--- src/rtl/dphy_tx_lane_sequencer_if.sv ---
// Upstream packet stream into the D-PHY TX lane sequencer: one lane-byte
// pair per transfer, accepted when i_valid & o_ready.
interface dphy_tx_lane_sequencer_if;
  logic       i_valid;
  logic [7:0] i_byte_D1;
  logic [7:0] i_byte_D0;
  logic       i_last;
  logic       o_ready;

  modport master (
    output i_valid,
    output i_byte_D1,
    output i_byte_D0,
    output i_last,
    input  o_ready
  );

  modport slave (
    input  i_valid,
    input  i_byte_D1,
    input  i_byte_D0,
    input  i_last,
    output o_ready
  );
endinterface

--- src/rtl/dphy_tx_lane_sequencer.sv ---
// Two-lane MIPI D-PHY TX burst sequencer:
//   LP-11 -> LP-01 -> LP-00 -> HS-zero -> sync -> payload -> trail -> clk-post -> LP-11
// Optional build macro DPHY_CONT_CLK_EN: continuous HS clock (enabled in every
// state including IDLE) and a one-cycle CLKPOST.
module dphy_tx_lane_sequencer #(
  parameter int unsigned T_LPX        = 2,
  parameter int unsigned T_HS_PREPARE = 2,
  parameter int unsigned T_HS_ZERO    = 4,
  parameter int unsigned T_HS_TRAIL   = 3,
  parameter int unsigned T_CLK_POST   = 4,
  parameter logic [7:0]  SYNC_BYTE    = 8'hB8
) (
  input  logic                           i_clk,
  input  logic                           reset,
  input  logic                           i_start,
  dphy_tx_lane_sequencer_if.slave        pkt,
  output logic                           o_busy,
  output logic                           o_done,
  output logic                           o_underrun,
  output logic [7:0]                     byte_D1,
  output logic [7:0]                     byte_D0,
  output logic [1:0]                     lp1_out,
  output logic [1:0]                     lp0_out,
  output logic                           lp1_dir,
  output logic                           lp0_dir,
  output logic                           hs_clk_en,
  output logic                           hs_data_en,
  output logic                           hsxx_clk_en
);

`ifdef DPHY_CONT_CLK_EN
  localparam int unsigned CLKPOST_LEN = 1;
  localparam logic        CLK_IDLE    = 1'b1;
`else
  localparam int unsigned CLKPOST_LEN = T_CLK_POST;
  localparam logic        CLK_IDLE    = 1'b0;
`endif

  localparam int unsigned MAX_A = (T_LPX > T_HS_PREPARE) ? T_LPX : T_HS_PREPARE;
  localparam int unsigned MAX_B = (T_HS_ZERO > T_HS_TRAIL) ? T_HS_ZERO : T_HS_TRAIL;
  localparam int unsigned MAX_C = (MAX_A > MAX_B) ? MAX_A : MAX_B;
  localparam int unsigned MAX_T = (MAX_C > T_CLK_POST) ? MAX_C : T_CLK_POST;
  localparam int unsigned CW    = $clog2(MAX_T + 1);

  // Counter loads N-1 on entry; the state is left when it reaches zero.
  localparam logic [CW-1:0] LD_LPX   = CW'(T_LPX - 1);
  localparam logic [CW-1:0] LD_PREP  = CW'(T_HS_PREPARE - 1);
  localparam logic [CW-1:0] LD_ZERO  = CW'(T_HS_ZERO - 1);
  localparam logic [CW-1:0] LD_TRAIL = CW'(T_HS_TRAIL - 1);
  localparam logic [CW-1:0] LD_POST  = CW'(CLKPOST_LEN - 1);

  typedef enum logic [3:0] {
    S_IDLE,
    S_LP01,
    S_LP00,
    S_HSZERO,
    S_SYNC,
    S_PAYLOAD,
    S_LASTPAIR,
    S_TRAIL,
    S_CLKPOST
  } state_t;

  state_t        state_q, state_d;
  logic [CW-1:0] cnt_q, cnt_d;
  logic          ready;

  logic [1:0] lp_q, lp_d;
  logic [7:0] d1_q, d1_d;
  logic [7:0] d0_q, d0_d;
  logic       clk_q, clk_d;
  logic       data_q, data_d;
  logic       done_q, done_d;

  // Next-state, dwell counter and handshake decode from the current state.
  always_comb begin
    state_d    = state_q;
    cnt_d      = cnt_q;
    ready      = 1'b0;
    o_underrun = 1'b0;
    case (state_q)
      S_IDLE: begin
        if (i_start) begin
          state_d = S_LP01;
          cnt_d   = LD_LPX;
        end
      end
      S_LP01: begin
        if (cnt_q == '0) begin
          state_d = S_LP00;
          cnt_d   = LD_PREP;
        end else begin
          cnt_d = cnt_q - CW'(1);
        end
      end
      S_LP00: begin
        if (cnt_q == '0) begin
          state_d = S_HSZERO;
          cnt_d   = LD_ZERO;
        end else begin
          cnt_d = cnt_q - CW'(1);
        end
      end
      S_HSZERO: begin
        if (cnt_q == '0) begin
          state_d = S_SYNC;
        end else begin
          cnt_d = cnt_q - CW'(1);
        end
      end
      S_SYNC, S_PAYLOAD: begin
        ready = 1'b1;
        if (pkt.i_valid) begin
          state_d = pkt.i_last ? S_LASTPAIR : S_PAYLOAD;
        end else begin
          o_underrun = 1'b1;
          state_d    = S_TRAIL;
          cnt_d      = LD_TRAIL;
        end
      end
      // The final pair is still on the lanes here; nothing more is accepted.
      S_LASTPAIR: begin
        state_d = S_TRAIL;
        cnt_d   = LD_TRAIL;
      end
      S_TRAIL: begin
        if (cnt_q == '0) begin
          state_d = S_CLKPOST;
          cnt_d   = LD_POST;
        end else begin
          cnt_d = cnt_q - CW'(1);
        end
      end
      S_CLKPOST: begin
        if (cnt_q == '0) begin
          state_d = S_IDLE;
        end else begin
          cnt_d = cnt_q - CW'(1);
        end
      end
      default: state_d = S_IDLE;
    endcase
  end

  // PHY-side values are computed from the next state so they register in
  // step with the state they belong to.
  always_comb begin
    lp_d   = 2'b11;
    d1_d   = '0;
    d0_d   = '0;
    clk_d  = CLK_IDLE;
    data_d = 1'b0;
    done_d = (state_q == S_CLKPOST) && (state_d == S_IDLE);
    case (state_d)
      S_LP01: begin
        lp_d  = 2'b01;
        clk_d = 1'b1;
      end
      S_LP00: begin
        lp_d  = 2'b00;
        clk_d = 1'b1;
      end
      S_HSZERO: begin
        lp_d   = 2'b00;
        clk_d  = 1'b1;
        data_d = 1'b1;
      end
      S_SYNC: begin
        lp_d   = 2'b00;
        clk_d  = 1'b1;
        data_d = 1'b1;
        d1_d   = SYNC_BYTE;
        d0_d   = SYNC_BYTE;
      end
      S_PAYLOAD, S_LASTPAIR: begin
        lp_d   = 2'b00;
        clk_d  = 1'b1;
        data_d = 1'b1;
        d1_d   = pkt.i_byte_D1;
        d0_d   = pkt.i_byte_D0;
      end
      // Lanes serialise LSB first, so the trail is the inverse of bit 7 of
      // whatever byte was last driven (sync byte or payload).
      S_TRAIL: begin
        lp_d   = 2'b00;
        clk_d  = 1'b1;
        data_d = 1'b1;
        if (state_q == S_TRAIL) begin
          d1_d = d1_q;
          d0_d = d0_q;
        end else begin
          d1_d = {8{~d1_q[7]}};
          d0_d = {8{~d0_q[7]}};
        end
      end
      S_CLKPOST: begin
        clk_d = 1'b1;
      end
      default: ;
    endcase
  end

  // State and dwell counter registers.
  always_ff @(posedge i_clk or posedge reset) begin
    if (reset) begin
      state_q <= S_IDLE;
      cnt_q   <= '0;
    end else begin
      state_q <= state_d;
      cnt_q   <= cnt_d;
    end
  end

  // Registered PHY-side outputs; reset drives the lanes straight to LP-11.
  always_ff @(posedge i_clk or posedge reset) begin
    if (reset) begin
      lp_q   <= 2'b11;
      d1_q   <= '0;
      d0_q   <= '0;
      clk_q  <= 1'b0;
      data_q <= 1'b0;
      done_q <= 1'b0;
    end else begin
      lp_q   <= lp_d;
      d1_q   <= d1_d;
      d0_q   <= d0_d;
      clk_q  <= clk_d;
      data_q <= data_d;
      done_q <= done_d;
    end
  end

  assign pkt.o_ready = ready;
  assign o_busy      = (state_q != S_IDLE);
  assign o_done      = done_q;
  assign byte_D1     = d1_q;
  assign byte_D0     = d0_q;
  assign lp1_out     = lp_q;
  assign lp0_out     = lp_q;
  // Both lanes are transmit-only.
  assign lp1_dir     = 1'b1;
  assign lp0_dir     = 1'b1;
  assign hs_clk_en   = clk_q;
  assign hsxx_clk_en = clk_q;
  assign hs_data_en  = data_q;

endmodule

--- src/flat_wrapper.sv ---
// flat-port wrapper written by rule: the top's interface ports become plain ports
module dphy_tx_lane_sequencer_flat 
#(
  parameter int unsigned T_LPX        = 2,
  parameter int unsigned T_HS_PREPARE = 2,
  parameter int unsigned T_HS_ZERO    = 4,
  parameter int unsigned T_HS_TRAIL   = 3,
  parameter int unsigned T_CLK_POST   = 4,
  parameter logic [7:0]  SYNC_BYTE    = 8'hB8
)
  (i_clk, reset, i_start, o_busy, o_done, o_underrun, byte_D1, byte_D0, lp1_out, lp0_out, lp1_dir, lp0_dir, hs_clk_en, hs_data_en, hsxx_clk_en, pkt_i_valid, pkt_i_byte_D1, pkt_i_byte_D0, pkt_i_last, pkt_o_ready);
  dphy_tx_lane_sequencer_if pkt_i ();
  input  logic i_clk;
  input  logic reset;
  input  logic i_start;
  output logic o_busy;
  output logic o_done;
  output logic o_underrun;
  output logic [7:0] byte_D1;
  output logic [7:0] byte_D0;
  output logic [1:0] lp1_out;
  output logic [1:0] lp0_out;
  output logic lp1_dir;
  output logic lp0_dir;
  output logic hs_clk_en;
  output logic hs_data_en;
  output logic hsxx_clk_en;
  input wire logic [$bits(pkt_i.i_valid)-1:0] pkt_i_valid;
  input wire logic [$bits(pkt_i.i_byte_D1)-1:0] pkt_i_byte_D1;
  input wire logic [$bits(pkt_i.i_byte_D0)-1:0] pkt_i_byte_D0;
  input wire logic [$bits(pkt_i.i_last)-1:0] pkt_i_last;
  output wire logic [$bits(pkt_i.o_ready)-1:0] pkt_o_ready;
  assign pkt_i.i_valid = pkt_i_valid;
  assign pkt_i.i_byte_D1 = pkt_i_byte_D1;
  assign pkt_i.i_byte_D0 = pkt_i_byte_D0;
  assign pkt_i.i_last = pkt_i_last;
  assign pkt_o_ready = pkt_i.o_ready;
  dphy_tx_lane_sequencer #(.T_LPX(T_LPX), .T_HS_PREPARE(T_HS_PREPARE), .T_HS_ZERO(T_HS_ZERO), .T_HS_TRAIL(T_HS_TRAIL), .T_CLK_POST(T_CLK_POST), .SYNC_BYTE(SYNC_BYTE)) u_core (.i_clk(i_clk), .reset(reset), .i_start(i_start), .pkt(pkt_i), .o_busy(o_busy), .o_done(o_done), .o_underrun(o_underrun), .byte_D1(byte_D1), .byte_D0(byte_D0), .lp1_out(lp1_out), .lp0_out(lp0_out), .lp1_dir(lp1_dir), .lp0_dir(lp0_dir), .hs_clk_en(hs_clk_en), .hs_data_en(hs_data_en), .hsxx_clk_en(hsxx_clk_en));
endmodule
--- config.mk ---
export PLATFORM = ihp-sg13g2
export DESIGN_NAME = dphy_tx_lane_sequencer_flat
export DESIGN_NICKNAME = d
export VERILOG_FILES = /design/src/rtl/dphy_tx_lane_sequencer_if.sv /design/src/rtl/dphy_tx_lane_sequencer.sv /design/src/flat_wrapper.sv
export SDC_FILE = /design/constraint.sdc
export NUM_CORES = 1
export LEC_CHECK = 0
export ABC_CLOCK_PERIOD_IN_PS = 1900
export BUFFER_PORTS_ARGS = -buffer_cell sg13g2_buf_1
export CAP_MARGIN = 20
export CORE_UTILIZATION = 57
export CTS_CLUSTER_DIAMETER = 80
export DETAILED_ROUTE_END_ITERATION = 12
export PLACE_DENSITY = 0.95
export SLEW_MARGIN = 30
export SYNTH_ARGS = -nofsm -noshare
export SYNTH_HDL_FRONTEND = slang
export SYNTH_SLANG_ARGS = --single-unit
--- constraint.sdc ---
create_clock -name i_clk -period 1.9 [get_ports i_clk]
set_input_delay 0.285 -clock i_clk [delete_from_list [all_inputs] [get_ports i_clk]]
set_output_delay 0.285 -clock i_clk [all_outputs]
set_load 0.01 [all_outputs]
--- ihp-sg13g2_excerpts/config.mk ---
# From ihp-sg13g2/config.mk (excerpt)
# The design's config.mk overrides what is set with ?=.
export DONT_USE_CELLS += \
sg13g2_lgcp_1 \
sg13g2_sighold \
sg13g2_slgcp_1 \
sg13g2_dfrbp_2
export CORE_MARGIN ?= 17.5
export PLACE_DENSITY ?= 0.65
export MIN_ROUTING_LAYER    ?= Metal2
export MAX_ROUTING_LAYER    ?= Metal5
--- ihp-sg13g2_excerpts/tech.lef ---
# From ihp-sg13g2/lef/sg13g2_tech.lef (excerpt)
LAYER Metal2
  TYPE ROUTING ;
  DIRECTION VERTICAL ;
  PITCH 0.48 ;
  WIDTH 0.20 ;
END Metal2
LAYER Metal3
  TYPE ROUTING ;
  DIRECTION HORIZONTAL ;
  PITCH 0.42 ;
  WIDTH 0.20 ;
END Metal3
LAYER Metal4
  TYPE ROUTING ;
  DIRECTION VERTICAL ;
  PITCH 0.48 ;
  WIDTH 0.20 ;
END Metal4
LAYER Metal5
  TYPE ROUTING ;
  DIRECTION HORIZONTAL ;
  PITCH 0.42 ;
  WIDTH 0.20 ;
END Metal5
# From ihp-sg13g2/lef/sg13g2_stdcell.lef (excerpt)
SITE CoreSite
  CLASS CORE ;
  SIZE 0.48 BY 3.78 ;
END CoreSite
--- ihp-sg13g2_excerpts/setRC.tcl ---
# From ihp-sg13g2/setRC.tcl (excerpt)
# kohm/um and pF/um, for estimates until the routed wires are extracted.
set_layer_rc -layer Metal2 -resistance 2.53519E-03 -capacitance 1.69121E-04
set_layer_rc -layer Metal3 -resistance 1.54329E-03 -capacitance 1.82832E-04
set_layer_rc -layer Metal4 -resistance 6.31424E-04 -capacitance 1.66454E-04
set_layer_rc -layer Metal5 -resistance 6.84051E-04 -capacitance 8.57431E-05
set_wire_rc -signal -resistance 2.07259E-03 -capacitance 1.73072E-04
set_wire_rc -clock -resistance 2.48603E-03 -capacitance 1.44812E-04
--- ihp-sg13g2_excerpts/cells.lib ---
/* An excerpt, not the whole library; the values are those that the flow read. Cells: for some kinds
   of gate, the type with the most total area after synthesis of the first run. It also covers part
   of the worst setup path after layout of the first run. Some of that path's arcs have their delay
   table, in full. Where several tables fit an arc's edges, the slowest sets its delay; tables that
   set no delay on this path are left out. Everything else is left out. */
/* ihp-sg13g2/lib/sg13g2_stdcell_typ_1p20V_25C.lib */
library (sg13g2_stdcell_typ_1p20V_25C) {
  delay_model : table_lookup;
  capacitive_load_unit (1,pf);
  leakage_power_unit : "1pW";
  time_unit : "1ns";
  voltage_unit : "1V";
  nom_temperature : 25;
  nom_voltage : 1.2;
  operating_conditions (sg13g2_stdcell_typ_1p20V_25C) {
    process : 1;
    temperature : 25;
    voltage : 1.2;
  }
  lu_table_template (TIMING_DELAY_7x7ds1) {
    variable_1 : input_net_transition;
    variable_2 : total_output_net_capacitance;
  }
  cell (sg13g2_a221oi_1) {
    area : 14.5152;
    pin (Y) {
      direction : "output";
      function : "!((A1*A2)+(B1*B2)+C1)";
      max_capacitance : 0.3;
      timing () {
        related_pin : "B2";
        timing_sense : negative_unate;
        timing_type : combinational;
        when : "(A1 * !A2 * B1 * !C1)";
        cell_rise (TIMING_DELAY_7x7ds1) {
          index_1 ("0.0186, 0.0966, 0.174, 0.3294, 0.6408, 1.263, 2.5074");
          index_2 ("0.001, 0.0234, 0.039, 0.0648, 0.108, 0.18, 0.3");
          values ( \
            "0.107336, 0.3069, 0.444153, 0.670791, 1.05023, 1.68157, 2.73412", \
            "0.136267, 0.33759, 0.475176, 0.70241, 1.08132, 1.71433, 2.76564", \
            "0.157489, 0.364341, 0.502094, 0.729024, 1.10886, 1.74051, 2.79396", \
            "0.190059, 0.415989, 0.55627, 0.784059, 1.16386, 1.79589, 2.8489", \
            "0.23475, 0.5061, 0.657984, 0.894278, 1.27707, 1.90975, 2.9628", \
            "0.292029, 0.639331, 0.81966, 1.08393, 1.48967, 2.13348, 3.18669", \
            "0.375875, 0.83052, 1.06028, 1.38107, 1.84952, 2.54799, 3.6347" \
          );
        }
      }
    }
    pin (A1) {
      direction : "input";
      capacitance : 0.00296655;
    }
    pin (A2) {
      direction : "input";
      capacitance : 0.00300247;
    }
    pin (B1) {
      direction : "input";
      capacitance : 0.00292453;
    }
    pin (B2) {
      direction : "input";
      capacitance : 0.00302059;
    }
    pin (C1) {
      direction : "input";
      capacitance : 0.0028559;
    }
  }
  cell (sg13g2_a22oi_1) {
    area : 10.8486;
    cell_leakage_power : 138.865;
    pin (Y) {
      direction : "output";
      function : "!((A1*A2)+(B1*B2))";
      max_capacitance : 0.3;
    }
    pin (A1) {
      direction : "input";
      capacitance : 0.00310361;
    }
    pin (A2) {
      direction : "input";
      capacitance : 0.00309569;
    }
    pin (B1) {
      direction : "input";
      capacitance : 0.00303787;
    }
    pin (B2) {
      direction : "input";
      capacitance : 0.00301539;
    }
  }
  cell (sg13g2_dfrbpq_1) {
    area : 48.9888;
    cell_leakage_power : 510.516;
    pin (Q) {
      direction : "output";
      function : "IQ";
      max_capacitance : 0.3;
      timing () {
        related_pin : "CLK";
        timing_sense : non_unate;
        timing_type : rising_edge;
        cell_fall (TIMING_DELAY_7x7ds1) {
          index_1 ("0.0186, 0.0966, 0.174, 0.3294, 0.6408, 1.263, 2.5074");
          index_2 ("0.001, 0.0234, 0.039, 0.0648, 0.108, 0.18, 0.3");
          values ( \
            "0.154285, 0.209118, 0.243731, 0.300859, 0.396453, 0.555453, 0.820278", \
            "0.191894, 0.246853, 0.281603, 0.338701, 0.434144, 0.593605, 0.857955", \
            "0.217177, 0.272107, 0.306819, 0.363899, 0.459339, 0.618299, 0.883161", \
            "0.253708, 0.308658, 0.343414, 0.400468, 0.495945, 0.654813, 0.919667", \
            "0.304544, 0.359502, 0.394272, 0.451322, 0.546755, 0.705678, 0.97054", \
            "0.373717, 0.428682, 0.463415, 0.520528, 0.615938, 0.774976, 1.03977", \
            "0.460282, 0.51517, 0.549932, 0.607023, 0.702482, 0.861511, 1.12629" \
          );
        }
      }
    }
    pin (CLK) {
      direction : "input";
      capacitance : 0.00276968;
    }
    pin (D) {
      direction : "input";
      capacitance : 0.00141962;
    }
    pin (RESET_B) {
      direction : "input";
      capacitance : 0.00508666;
    }
    ff (IQ,IQN) {
      clear : "RESET_B'";
      clocked_on : "CLK";
      next_state : "D";
    }
  }
  cell (sg13g2_inv_1) {
    area : 5.4432;
    cell_leakage_power : 63.0032;
    pin (Y) {
      direction : "output";
      function : "!(A)";
      max_capacitance : 0.3;
    }
    pin (A) {
      direction : "input";
      capacitance : 0.00286745;
    }
  }
  cell (sg13g2_nor2_1) {
    area : 7.2576;
    cell_leakage_power : 82.9235;
    pin (Y) {
      direction : "output";
      function : "!(A+B)";
      max_capacitance : 0.3;
    }
    pin (A) {
      direction : "input";
      capacitance : 0.00304068;
    }
    pin (B) {
      direction : "input";
      capacitance : 0.00291906;
    }
  }
  cell (sg13g2_o21ai_1) {
    area : 9.072;
    cell_leakage_power : 126.64;
    pin (Y) {
      direction : "output";
      function : "!((A1+A2)*B1)";
      max_capacitance : 0.3;
    }
    pin (A1) {
      direction : "input";
      capacitance : 0.00337155;
    }
    pin (A2) {
      direction : "input";
      capacitance : 0.0033406;
    }
    pin (B1) {
      direction : "input";
      capacitance : 0.00320963;
    }
  }
  cell (sg13g2_or3_1) {
    area : 12.7008;
    pin (X) {
      direction : "output";
      function : "(A+B+C)";
      max_capacitance : 0.3;
      timing () {
        related_pin : "B";
        timing_sense : positive_unate;
        timing_type : combinational;
        cell_fall (TIMING_DELAY_7x7ds1) {
          index_1 ("0.0186, 0.0966, 0.174, 0.3294, 0.6408, 1.263, 2.5074");
          index_2 ("0.001, 0.0234, 0.039, 0.0648, 0.108, 0.18, 0.3");
          values ( \
            "0.128107, 0.203094, 0.240933, 0.300179, 0.396809, 0.556906, 0.823261", \
            "0.156272, 0.231527, 0.269774, 0.328907, 0.425563, 0.585704, 0.852069", \
            "0.177169, 0.254006, 0.292505, 0.351961, 0.448708, 0.608977, 0.87564", \
            "0.209146, 0.28931, 0.328312, 0.388304, 0.485781, 0.645965, 0.91237", \
            "0.253286, 0.340232, 0.380473, 0.440705, 0.538595, 0.699444, 0.966367", \
            "0.31122, 0.411361, 0.453286, 0.516435, 0.613602, 0.774322, 1.04102", \
            "0.38955, 0.50993, 0.557556, 0.623937, 0.725409, 0.886033, 1.15326" \
          );
        }
      }
    }
    pin (A) {
      direction : "input";
      capacitance : 0.00259423;
    }
    pin (B) {
      direction : "input";
      capacitance : 0.00252763;
    }
    pin (C) {
      direction : "input";
      capacitance : 0.00240308;
    }
  }
}
======== After elaboration in Yosys (flattened, before gate mapping) ========
Index checks and enable logic that the tools add are counted.
storage, ports and cells
  register bits ........................... 28
  bits of input ports ..................... 21
  word-level logic and storage cells ...... 70
cells by class
  add/subtract/negate cells ............... 1
  equality and inequality tests ........... 20
  muxes and demuxes ....................... 25
  bitwise logic cells ..................... 2
  reduce and logical (&&, ||, !) cells .... 14
operators with widths
  cell                                               count
  one-hot mux 8 bit (3 select lines)                 2
  == test 4 x 3 -> 1 bit (second input constant)     8
  one-hot mux 4 bit (8 select lines)                 1
  2-to-1 mux 4 bit                                   7
  one-hot mux 3 bit (6 select lines)                 1
  == test 4 x 2 -> 1 bit (second input constant)     4
  2-to-1 mux 8 bit                                   2
  2-to-1 mux 3 bit                                   5
  == test 4 x 1 -> 1 bit (second input constant)     2
  == test 4 bit (second input constant)              2
  logical NOT 4 bit                                  2
  != test 2 bit (second input constant)              4
  OR reduction 2 bit                                 4
  OR reduction 8 bit                                 1
  nonzero test 6 bit                                 1
  OR reduction 6 bit                                 1
  2-to-1 mux 1 bit                                   5
  OR reduction 5 bit                                 1
  one-hot mux 2 bit (2 select lines)                 1
  AND reduction 4 bit                                1
  nonzero test 4 bit                                 1
  logical NOT 3 bit                                  1
  subtractor 3 x 1 -> 3 bit (second input constant)  1
  2-to-1 mux 2 bit                                   1
  2 further kinds                                    3

======== Longest topological paths before layout ========
Gate-level depths: netlist of the first run.
  word-level depth ........................ 6
  gate-level depth with buffers ........... 9
  mapped depth without buffers ............ 6

======== Least setup slack after synthesis of the first run ========
OpenSTA, ideal clock, no wires.
  path kind ............................... register to register
  start point ............................. reg u_core.cnt_q[0]
  end point ............................... reg u_core.d0_q[4], in the netlist u_core.byte_D0[4]
  data arrival time ....................... 1.139 ns
  required time ........................... 1.770 ns
  setup slack ............................. 0.631 ns
  stages on the path, launching flop included .. 10
  clock period less this slack ............ 1.269 ns
  cell sequence ........................... dfrbpq_1 -> or3_1 -> buf_4 -> o21ai_1 -> o21ai_1 -> a221oi_1 -> buf_4 -> buf_8 -> o21ai_1 -> a22oi_1
between the ends
  word-level cells in the longest chain between the ends .. 6
  elaborated cells between the ends (all ways) .. 14
  classes of those cells .................. eq/ne: 5; mux: 7; reduce/logical: 2
RTL lines
  what                                  line                           source
  start: declaration                    dphy_tx_lane_sequencer.sv:65   logic [CW-1:0] cnt_q, cnt_d;
  start signal: assignment              dphy_tx_lane_sequencer.sv:210  cnt_q <= cnt_d;
  logical NOT 3 bit *                   --
  2-to-1 mux 4 bit (on tied branches)   --
  one-hot mux 4 bit (8 select lines) *  dphy_tx_lane_sequencer.sv:81   case (state_q)
  == test 4 x 3 -> 1 bit                dphy_tx_lane_sequencer.sv:154  case (state_d)
  OR reduction 2 bit                    dphy_tx_lane_sequencer.sv:154
  one-hot mux 8 bit (3 select lines)    dphy_tx_lane_sequencer.sv:154
  end signal: assignment                dphy_tx_lane_sequencer.sv:219  d0_q <= '0;
  end signal: assignment                dphy_tx_lane_sequencer.sv:226  d0_q <= d0_d;
  end: declaration                      dphy_tx_lane_sequencer.sv:70   logic [7:0] d0_q, d0_d;
Mark *: on every way between the ends. The rest lies on a longest branch, timed or not.
A chain may end at the register's enable or synchronous reset.

======== Final worst setup path of the first run ========
  start point ............................. reg u_core.cnt_q[0]
  end point ............................... reg u_core.d0_q[1], in the netlist u_core.byte_D0[1]
The elaborated chain is that of the path after synthesis.

======== Cells and area after synthesis of the first run, for the excerpt's cell types ========
instances and area
  cell type         count  area (sq um)
  dfrbpq_1          28     1371.7
  o21ai_1           31     281.2
  a22oi_1           18     195.3
  inv_1             26     141.5
  nor2_1            13     94.3
  a221oi_1          1      14.5
  or3_1             1      12.7
  other types (20)  74     740.3
  total             192    2851.6

======== Worst setup path after layout of the first run, arc by arc ========
Extracted parasitics: loads include the wires, and delays are computed at the effective capacitance, not at the whole load.
start of the path
  path kind ............................... register to register
  launch clock arrival .................... 0.1918 ns
arc by arc
  cell type  timing arc  transitions   wire delay to the input (ns)  input slew (ns)  fanout  load capacitance (pF)  arc delay (ns)
  dfrbpq_1   CLK to Q    rise to fall  0.0000                        0.0452           5       0.0216                 0.2176
  or3_1      B to X      fall to fall  0.0000                        0.0739           7       0.0270                 0.2319
  o21ai_1    A2 to Y     fall to rise  0.0005                        0.1032           2       0.0112                 0.1648
  o21ai_1    A1 to Y     rise to fall  0.0001                        0.1474           3       0.0124                 0.1413
  a221oi_1   B2 to Y     fall to rise  0.0001                        0.1000           6       0.0283                 0.3818
  buf_1      A to X      rise to rise  0.0005                        0.4063           6       0.0290                 0.2295
  o21ai_1    A2 to Y     rise to fall  0.0003                        0.1263           1       0.0040                 0.0827
  a22oi_1    B2 to Y     fall to rise  0.0000                        0.0538           1       0.0032                 0.0750
at the end point
  data arrival time ....................... 1.7179 ns
  required time ........................... 1.9621 ns
  setup slack ............................. 0.2441 ns

==> results.toml, run 1 <==
[run_status]
status = "completed"

[global_route]
grt_pass1_vias = 1529
grt_use_total_pct = 7.19
grt_pass1_wl_um = 9070
grt_antenna_before_repair = 0
gr-total-overflow = 0
grt_max_degree = 9

[critical_path]
slowest_stage = "a221oi_1"
path_common_cell = "o21ai_1"
crit_family = "compound AO/OA/AOI/OAI gates"
critPathBufInv = 1
max_stage_delay_ns = 0.38
cp-end-kind = "register"
r2r_slack_ns = 0.24
rr_startpoint = "u_core.cnt_q[0]"
critical_path.cell_chain = "or3_1 > o21ai_1 > o21ai_1 > a221oi_1 > buf_1 > o21ai_1 > a22oi_1"
r2r_cells = 7
worstSetupStartpointType = "register"
crit_fanout = 7
cp.required_ns = 1.96
r2r_end = "u_core.byte_D0[1]"
criticalPathCategory = "register to register"
arrival_ns = 1.72

[cts]
path_clk_slew_ns = 0.05
root_buffer = "buf_4"
cts_buffers = 5
clk_path_buf_depth = 2
cts_setup_buffers = 0
clock_latency_ns = 0.20
cts_hold_buf = 0
ctsHtreeMaxLevel = 2
cts_tree = "done"
clkSinkCount = 28
cts_resized = 0

[timing]
rsz0062_at_grt = "no"
relSlewSlack_pct = 80.5
slew_viol_final = 0
drv_fanout = 0
skew_ns = 0.0102
clock.fmax_mhz = 604
finalCritPeriodShare_pct = 87.2
setup_viol = 0
worst_pin_slew_ns = 0.489
timing_hold_violations_final = 0
setup_tns_ns = 0
fin_crit_ns = 1.66
worst_hold_slack_ns = 0.257

[detailed_routing]
post-route-drc-count = 0
drt_iter0_drc = 162
ant_nets = 0
via_per_inst = 6.24
wl_per_cell_um = 22.3
wl_metal2_um = 2930
vias = 1559
dr_wl_metal3_um = 2260
wl_metal4_um = 372
first_pass_iters = 4
drt_wl_total_um = 5570

[yosys]
yosysWarnings = 1
synth_top_area_share_pct = 48.1
yosysTopAreaCell = "dfrbpq_1"
ys_seq_elements = 28
synth_top_cells_by_area = "dfrbpq_1 48%, o21ai_1 9.9%, a22oi_1 6.8%"
ys_top_cells_by_count = "31 x o21ai_1, 28 x dfrbpq_1, 26 x inv_1"
syn_inst = 192
yosysUniqueCellTypes = 27
synth.most_common_cell = "o21ai_1"
ys_seq_area_share_pct = 48.1
ys.flop_type = "dfrbpq_1"
syn_area_um2 = 2850
syn_avg_cell_area_um2 = 14.9

[flow_run]
maxCapViolations = 0

[layout]
area_delta_synth_final_pct = 13.8
layout-drive-gt1-share_pct = 3.60
layout.nets = 273
antenna_cells = 0

[die]
die-width_um = 106
core-area_um2 = 4770
ios = 50
initial_core_util_pct = 59.8
die_y_um = 106
die-area_um2 = 11200
rows = 18
tapCellCount = 0

[power_and_ir_drop]
vdd_drop_max_uv = 5100
power_density_nw_per_um2 = 690
power_leakage_uw = 0.112

[place]
place_hpwl_um = 4510
io_buffers = 47
place_congestion = 0.499

[hold_path]
hp-class = "primary input to register"
hold_path_depth = 3
min_to = "u_core.byte_D1[6]"
min_from = "pkt_i_byte_D1[6]"
-- state kept, by name (all words and copies together) (netlist names) --
register           count
u_core.lp0_out         2
u_core.hs_clk_en       1
u_core.state_q         4
u_core.o_done          1
u_core.hs_data_en      1
u_core.cnt_q           3
u_core.byte_D1         8
u_core.byte_D0         8
-- worst max path at each step --
stage	start	to	slack (ns)	depth (start not counted)
detailed placement	pkt_i_valid	u_core.byte_D0[1]	0.26	8
floorplan	u_core.cnt_q[0]	u_core.byte_D0[4]	0.63	9
global placement	u_core.state_q[1]	u_core.byte_D0[0]	0.32	8
global route	u_core.cnt_q[0]	u_core.byte_D0[1]	0.13	6
finish	u_core.cnt_q[0]	u_core.byte_D0[1]	0.24	7
CTS	u_core.cnt_q[0]	u_core.byte_D0[1]	0.25	7
-- final cells by class --
class                   instances  area, µm²
multi-input cells             122       1160
inverters                      26        142
clock buffers                   5       72.6
flip-flops and latches         28       1370
repair buffers                 67        490
fillers                       235       1520
tie cells                       2       14.5
-- through the flow --
stage               total power (µW)  setup slack (ns)  std cells  utilization (%)  cell area, µm²
CTS                             2240             0.253        250             68.1            3250
global placement                2000             0.316        245             66.6            3170
detailed placement              2020             0.262        245             66.6            3170
finish                          2240             0.244        250             68.1            3250
global route                    2390             0.126        250             68.1            3250
floorplan                       1800             0.631        193                -            2860
-- placed cells by master (no fill, tap or decap), types with 5 or more instances in the layout --
cell	instances
nor2_1	13
buf_1	65
nand2_1	8
dfrbpq_1	28
a22oi_1	18
nor3_1	8
inv_1	26
a21oi_1	15
buf_4	5
o21ai_1	31
-- cells by family (layout without fill, tap and decap cells) --
logic type / count (synthesis) / after routing / synth area share [%]
DFF: 28 / 28 / 48.1
AOI/OAI and AO/OA: 67 / 67 / 22.9
and+or+nand+nor: 54 / 54 / 17.0
buffers and inverters: 41 / 98 / 11.1
muxes: 1 / 1 / 0.636
other: 1 / 2 / 0.255
-- report_power, final --
group / internal [µW] / switching, µW
Sequential: 1090 / 79.6
Combinational: 332 / 522
Clock: 97.3 / 116
-- routing by layer --
metal | vias to the layer above | GRT usage, % | share of wire [%]
Metal1 | 789 | - | -
Metal2 | 675 | 20.0 | 53
Metal3 | 93 | 10.0 | 41
Metal4 | 2 | 0 | 6.7
Metal5 | - | 0 | 0.018
-- worst register-to-register path: stages, from the launching register on --
cell and delay (ns):
dfrbpq_1 0.22, or3_1 0.23, o21ai_1 0.17, o21ai_1 0.14, a221oi_1 0.38, buf_1 0.23, o21ai_1 0.08, a22oi_1 0.08
Note: power is estimated with default switching activity, not from simulation.
==> run 2, diff against run 1 <==
- ABC_CLOCK_PERIOD_IN_PS: 1900 -> 1920
- clock period: 1.9 -> 1.92 ns (I/O delays scaled with it)
==> results.toml, run 2 (same netlist as run 1, synthesis figures left out) <==
[cts]
clock_latency_ns = 0.20
cts_tree = "done"
ctsHtreeMaxLevel = 2
cts_buffers = 5
cts_setup_buffers = 0
clk_path_buf_depth = 2
cts_hold_buf = 0
cts_resized = 0
clkSinkCount = 28
path_clk_slew_ns = 0.05
root_buffer = "buf_4"

[run_status]
status = "completed"

[die]
die-area_um2 = 11200
tapCellCount = 0
initial_core_util_pct = 59.8
ios = 50
die_y_um = 106
rows = 18
core-area_um2 = 4770
die-width_um = 106

[power_and_ir_drop]
combPwrFrac_pct = 38.1
internal_power_uw = 1500
p_total_uw = 2230
switching_share_pct = 32.6
vdd_drop_max_uv = 7320
power_leakage_uw = 0.111
clkPwrFrac_pct = 9.5
p_sw_uw = 729
power_density_nw_per_um2 = 690
power_frac_seq_pct = 52.3

[layout]
area_delta_synth_final_pct = 13.5
design_area_um2 = 3240
layout_commonest_cell = "buf_1"
layout.nets = 272
fill_cells = 238
antenna_cells = 0
final_cell_mix = "64 x buf_1, 31 x o21ai_1, 28 x dfrbpq_1"
layout-drive-gt1-share_pct = 3.61

[critical_path]
arrival_ns = 1.77
slowest_stage = "a221oi_1"
path_common_cell = "a22oi_1"
critical_path.cell_chain = "buf_2 > nor2_1 > and2_1 > a22oi_1 > a221oi_1 > buf_1 > o21ai_1 > a22oi_1"
cp.depth = 8
crit_family = "compound AO/OA/AOI/OAI gates"
worstSetupStartpointType = "register"
cp-end-kind = "register"
max_stage_delay_ns = 0.33
r2r_cells = 8
crit_fanout = 8
critPathBufInv = 2
criticalPathCategory = "register to register"
cp.required_ns = 1.98

[detailed_routing]
wl_per_cell_um = 23.7
first_pass_iters = 4
via_per_inst = 6.16
post-route-drc-count = 0
vias = 1533
ant_nets = 0
drt_wl_total_um = 5890
drt_iter0_drc = 125

[timing]
timing_hold_violations_final = 0
slew_viol_final = 0
clock.fmax_mhz = 585
drv_fanout = 0
fin_crit_ns = 1.71
worst_hold_slack_ns = 0.261
rsz0062_at_grt = "no"
skew_ns = 0.00620
worst_pin_slew_ns = 0.478
relSlewSlack_pct = 80.9
setup_tns_ns = 0
timing.final.ws_setup_ns = 0.211
setup_viol = 0
finalCritPeriodShare_pct = 89.0

[place]
place_area_um2 = 3170
place_congestion = 0.510
pre_cts_ws_ns = 0.261
io_buffers = 47
place_hpwl_um = 4750

[global_route]
grt_pass1_vias = 1462
grt_pass1_wl_um = 9170
grt_antenna_before_repair = 0
grt_max_degree = 9
gr-total-overflow = 0
grt_use_total_pct = 7.52

[hold_path]
hp-class = "primary input to register"
hold_path_depth = 3

[flow_run]
maxCapViolations = 0
## run 2: cell count changes in the layout (fill, tap and decap cells not counted), sizes merged
cell  delta
buf      -1
## run 2: final timing paths
| check | slack (ns) | endpoint | start |
|---|---|---|---|
| setup / recovery | 0.21 | u_core.byte_D0[2] | u_core.state_q[3] |
| setup reg to reg | 0.21 | u_core.byte_D0[2] | u_core.state_q[3] |
| min in group asynchronous | 0.33 | u_core.byte_D0[2] | reset |
| max in group asynchronous | 1.11 | u_core.byte_D1[7] | reset |
| hold / removal | 0.26 | u_core.byte_D1[3] | pkt_i_byte_D1[3] |
| hold reg to reg | 0.30 | u_core.byte_D0[5] | u_core.byte_D0[5] |
## run 2: metal layers
layer	track usage, %	wire, µm	share of wire [%]	vias up
Metal1	-	-	-	794
Metal2	21.2	3210	55	662
Metal3	10.2	2360	40	77
Metal4	0.0440	325	5.5	0
Metal5	0	0	0	-
## run 2: area by class of cell
cell class                      count  area [µm²]  share of cell area (%)
Inverter                           26         142                    4.37
Timing Repair Buffer               66         483                    14.9
Sequential cell                    28        1370                    42.4
Tie cell                            2        14.5                   0.448
Multi-Input combinational cell    122        1160                    35.7
Clock buffer                        5        72.6                    2.24
## run 2: power groups by stage
| stage | registers, µW | clock network (µW) | logic, µW |
|---|---|---|---|
| floorplan | 1180 | 0 | 598 |
| global placement | 1170 | 0 | 807 |
| detailed placement | 1180 | 0 | 840 |
| CTS | 1170 | 218 | 848 |
| global route | 1180 | 240 | 947 |
| finish | 1170 | 213 | 852 |
## run 2: per-stage QoR
stage	std cells	utilization (%)
after floorplan	193	-
after global placement	244	66.4
after detailed placement	244	66.4
after CTS	249	67.9
after global routing	249	67.9
final	249	67.9
## run 2: worst register-to-register path: cells and delay by family, from the launching register on
| family | cells | stage delay, ns |
|---|---|---|
| and+or+nand+nor | 2 | 0.30 |
| AOI/OAI and AO/OA | 4 | 0.65 |
| DFF | 1 | 0.24 |
| buffers and inverters | 2 | 0.39 |
==> run 3, diff against run 2 <==
- CORE_UTILIZATION: 57 -> 50
- PLACE_DENSITY: 0.95 -> 0.87
==> results.toml, run 3 (same netlist as run 1, synthesis figures left out) <==
[critical_path]
slowest_stage = "a221oi_1"
crit_fanout = 6
cp.required_ns = 1.97
max_stage_delay_ns = 0.41
cp-end-kind = "register"
arrival_ns = 1.76
critical_path.cell_chain = "or3_1 > o21ai_1 > o21ai_1 > a221oi_1 > buf_1 > o21ai_1 > a22oi_1"
criticalPathCategory = "register to register"
worstSetupStartpointType = "register"
path_common_cell = "o21ai_1"

[cts]
root_buffer = "buf_4"
ctsHtreeMaxLevel = 2
cts_tree = "done"
cts_hold_buf = 0
clkSinkCount = 28
cts_resized = 0
path_clk_slew_ns = 0.05
clk_path_buf_depth = 2
cts_buffers = 5
clock_latency_ns = 0.19
cts_setup_buffers = 0

[global_route]
grt_use_total_pct = 6.61
grt_max_degree = 9
grt_pass1_vias = 1473
gr-total-overflow = 0
grt_pass1_wl_um = 9100
grt_antenna_before_repair = 0

[layout]
area_delta_synth_final_pct = 13.9
layout-drive-gt1-share_pct = 4.00
final_cell_mix = "64 x buf_1, 31 x o21ai_1, 28 x dfrbpq_1"
multiInputGateArea_um2 = 1160
layout.nets = 273
antenna_cells = 0
layout_commonest_cell = "buf_1"
regArea_um2 = 1370
fill_cells = 297

[detailed_routing]
drt_iter0_drc = 92
via_per_inst = 6.09
wl_per_cell_um = 23.1
drt_wl_total_um = 5790
vias = 1523
ant_nets = 0
first_pass_iters = 4
post-route-drc-count = 0

[timing]
setup_viol = 0
timing_hold_violations_final = 0
worst_pin_slew_ns = 0.436
skew_ns = 0.00425
clock.fmax_mhz = 587
fin_crit_ns = 1.70
drv_fanout = 0
finalCritPeriodShare_pct = 88.8
relSlewSlack_pct = 82.6
worst_hold_slack_ns = 0.263
rsz0062_at_grt = "no"
slew_viol_final = 0
setup_tns_ns = 0

[die]
die-width_um = 111
die_y_um = 111
initial_core_util_pct = 53.0
ios = 50
die-area_um2 = 12200
core-area_um2 = 5380
tapCellCount = 0
rows = 19

[run_status]
status = "completed"

[place]
place_hpwl_um = 4790
io_buffers = 47
place_congestion = 0.475

[power_and_ir_drop]
power_leakage_uw = 0.147
vdd_drop_max_uv = 6310
power_density_nw_per_um2 = 687

[flow_run]
maxCapViolations = 0

[hold_path]
hp-class = "primary input to register"
-- run 3: cell types whose count changed in the layout (fill, tap and decap cells not counted) --
cell,before,now
buf_2,2,3
-- run 3: metal layers --
metal   part of all wire (%)  vias to the layer above  global-route usage (%)  routed length, µm
Metal1                     -                      789                       -                  -
Metal3                    41                       54                    9.49               2380
Metal2                    53                      680                    17.8               3090
Metal4                   5.5                        0                   0.276                317
Metal5                     0                        -                       0                  0
-- run 3: cell type report --
cell class / count / share of cell area [%]
clock buffers: 5 / 2.23
inverters: 26 / 4.36
multi-input cells: 122 / 35.6
flip-flops and latches: 28 / 42.2
tie cells: 2 / 0.447
repair buffers: 67 / 15.1
-- run 3: critical path, delay by kind of cell, from the launching register on --
family,cells,cell delay [ns]
DFF,1,0.22
AOI/OAI and AO/OA,5,0.93
buffers and inverters,1,0.21
and+or+nand+nor,1,0.21
-- run 3: final timing paths --
path | start | to | slack (ns) | cells after the start
min in group asynchronous | reset | u_core.state_q[2] | 0.40 | 2
max in group asynchronous | reset | u_core.hs_data_en | 1.08 | 4
max | u_core.cnt_q[0] | u_core.byte_D1[5] | 0.22 | 7
max reg2reg | u_core.cnt_q[0] | u_core.byte_D1[5] | 0.22 | 7
min reg2reg | u_core.byte_D0[2] | u_core.byte_D0[2] | 0.30 | 2
min | pkt_i_byte_D1[1] | u_core.byte_D1[1] | 0.26 | 3
-- run 3: report_power, final --
part | switching, µW | total [µW] | internal [µW]
clock | 109 | 206 | 96.2
combinational | 527 | 855 | 328
sequential | 87.3 | 1170 | 1080
-- run 3: per-stage QoR --
step / worst slack, ns / util, % / area, µm² / total power [µW] / std cells
6_report: 0.215 / 60.4 / 3250 / 2230 / 250
5_1_grt: 0.112 / 60.4 / 3250 / 2360 / 250
4_1_cts: 0.258 / 60.4 / 3250 / 2230 / 250
3_5_place_dp: 0.244 / 59.0 / 3180 / 2020 / 245
3_3_place_gp: 0.310 / 59.0 / 3180 / 2010 / 245
2_1_floorplan: 0.651 / - / 2860 / 1780 / 193
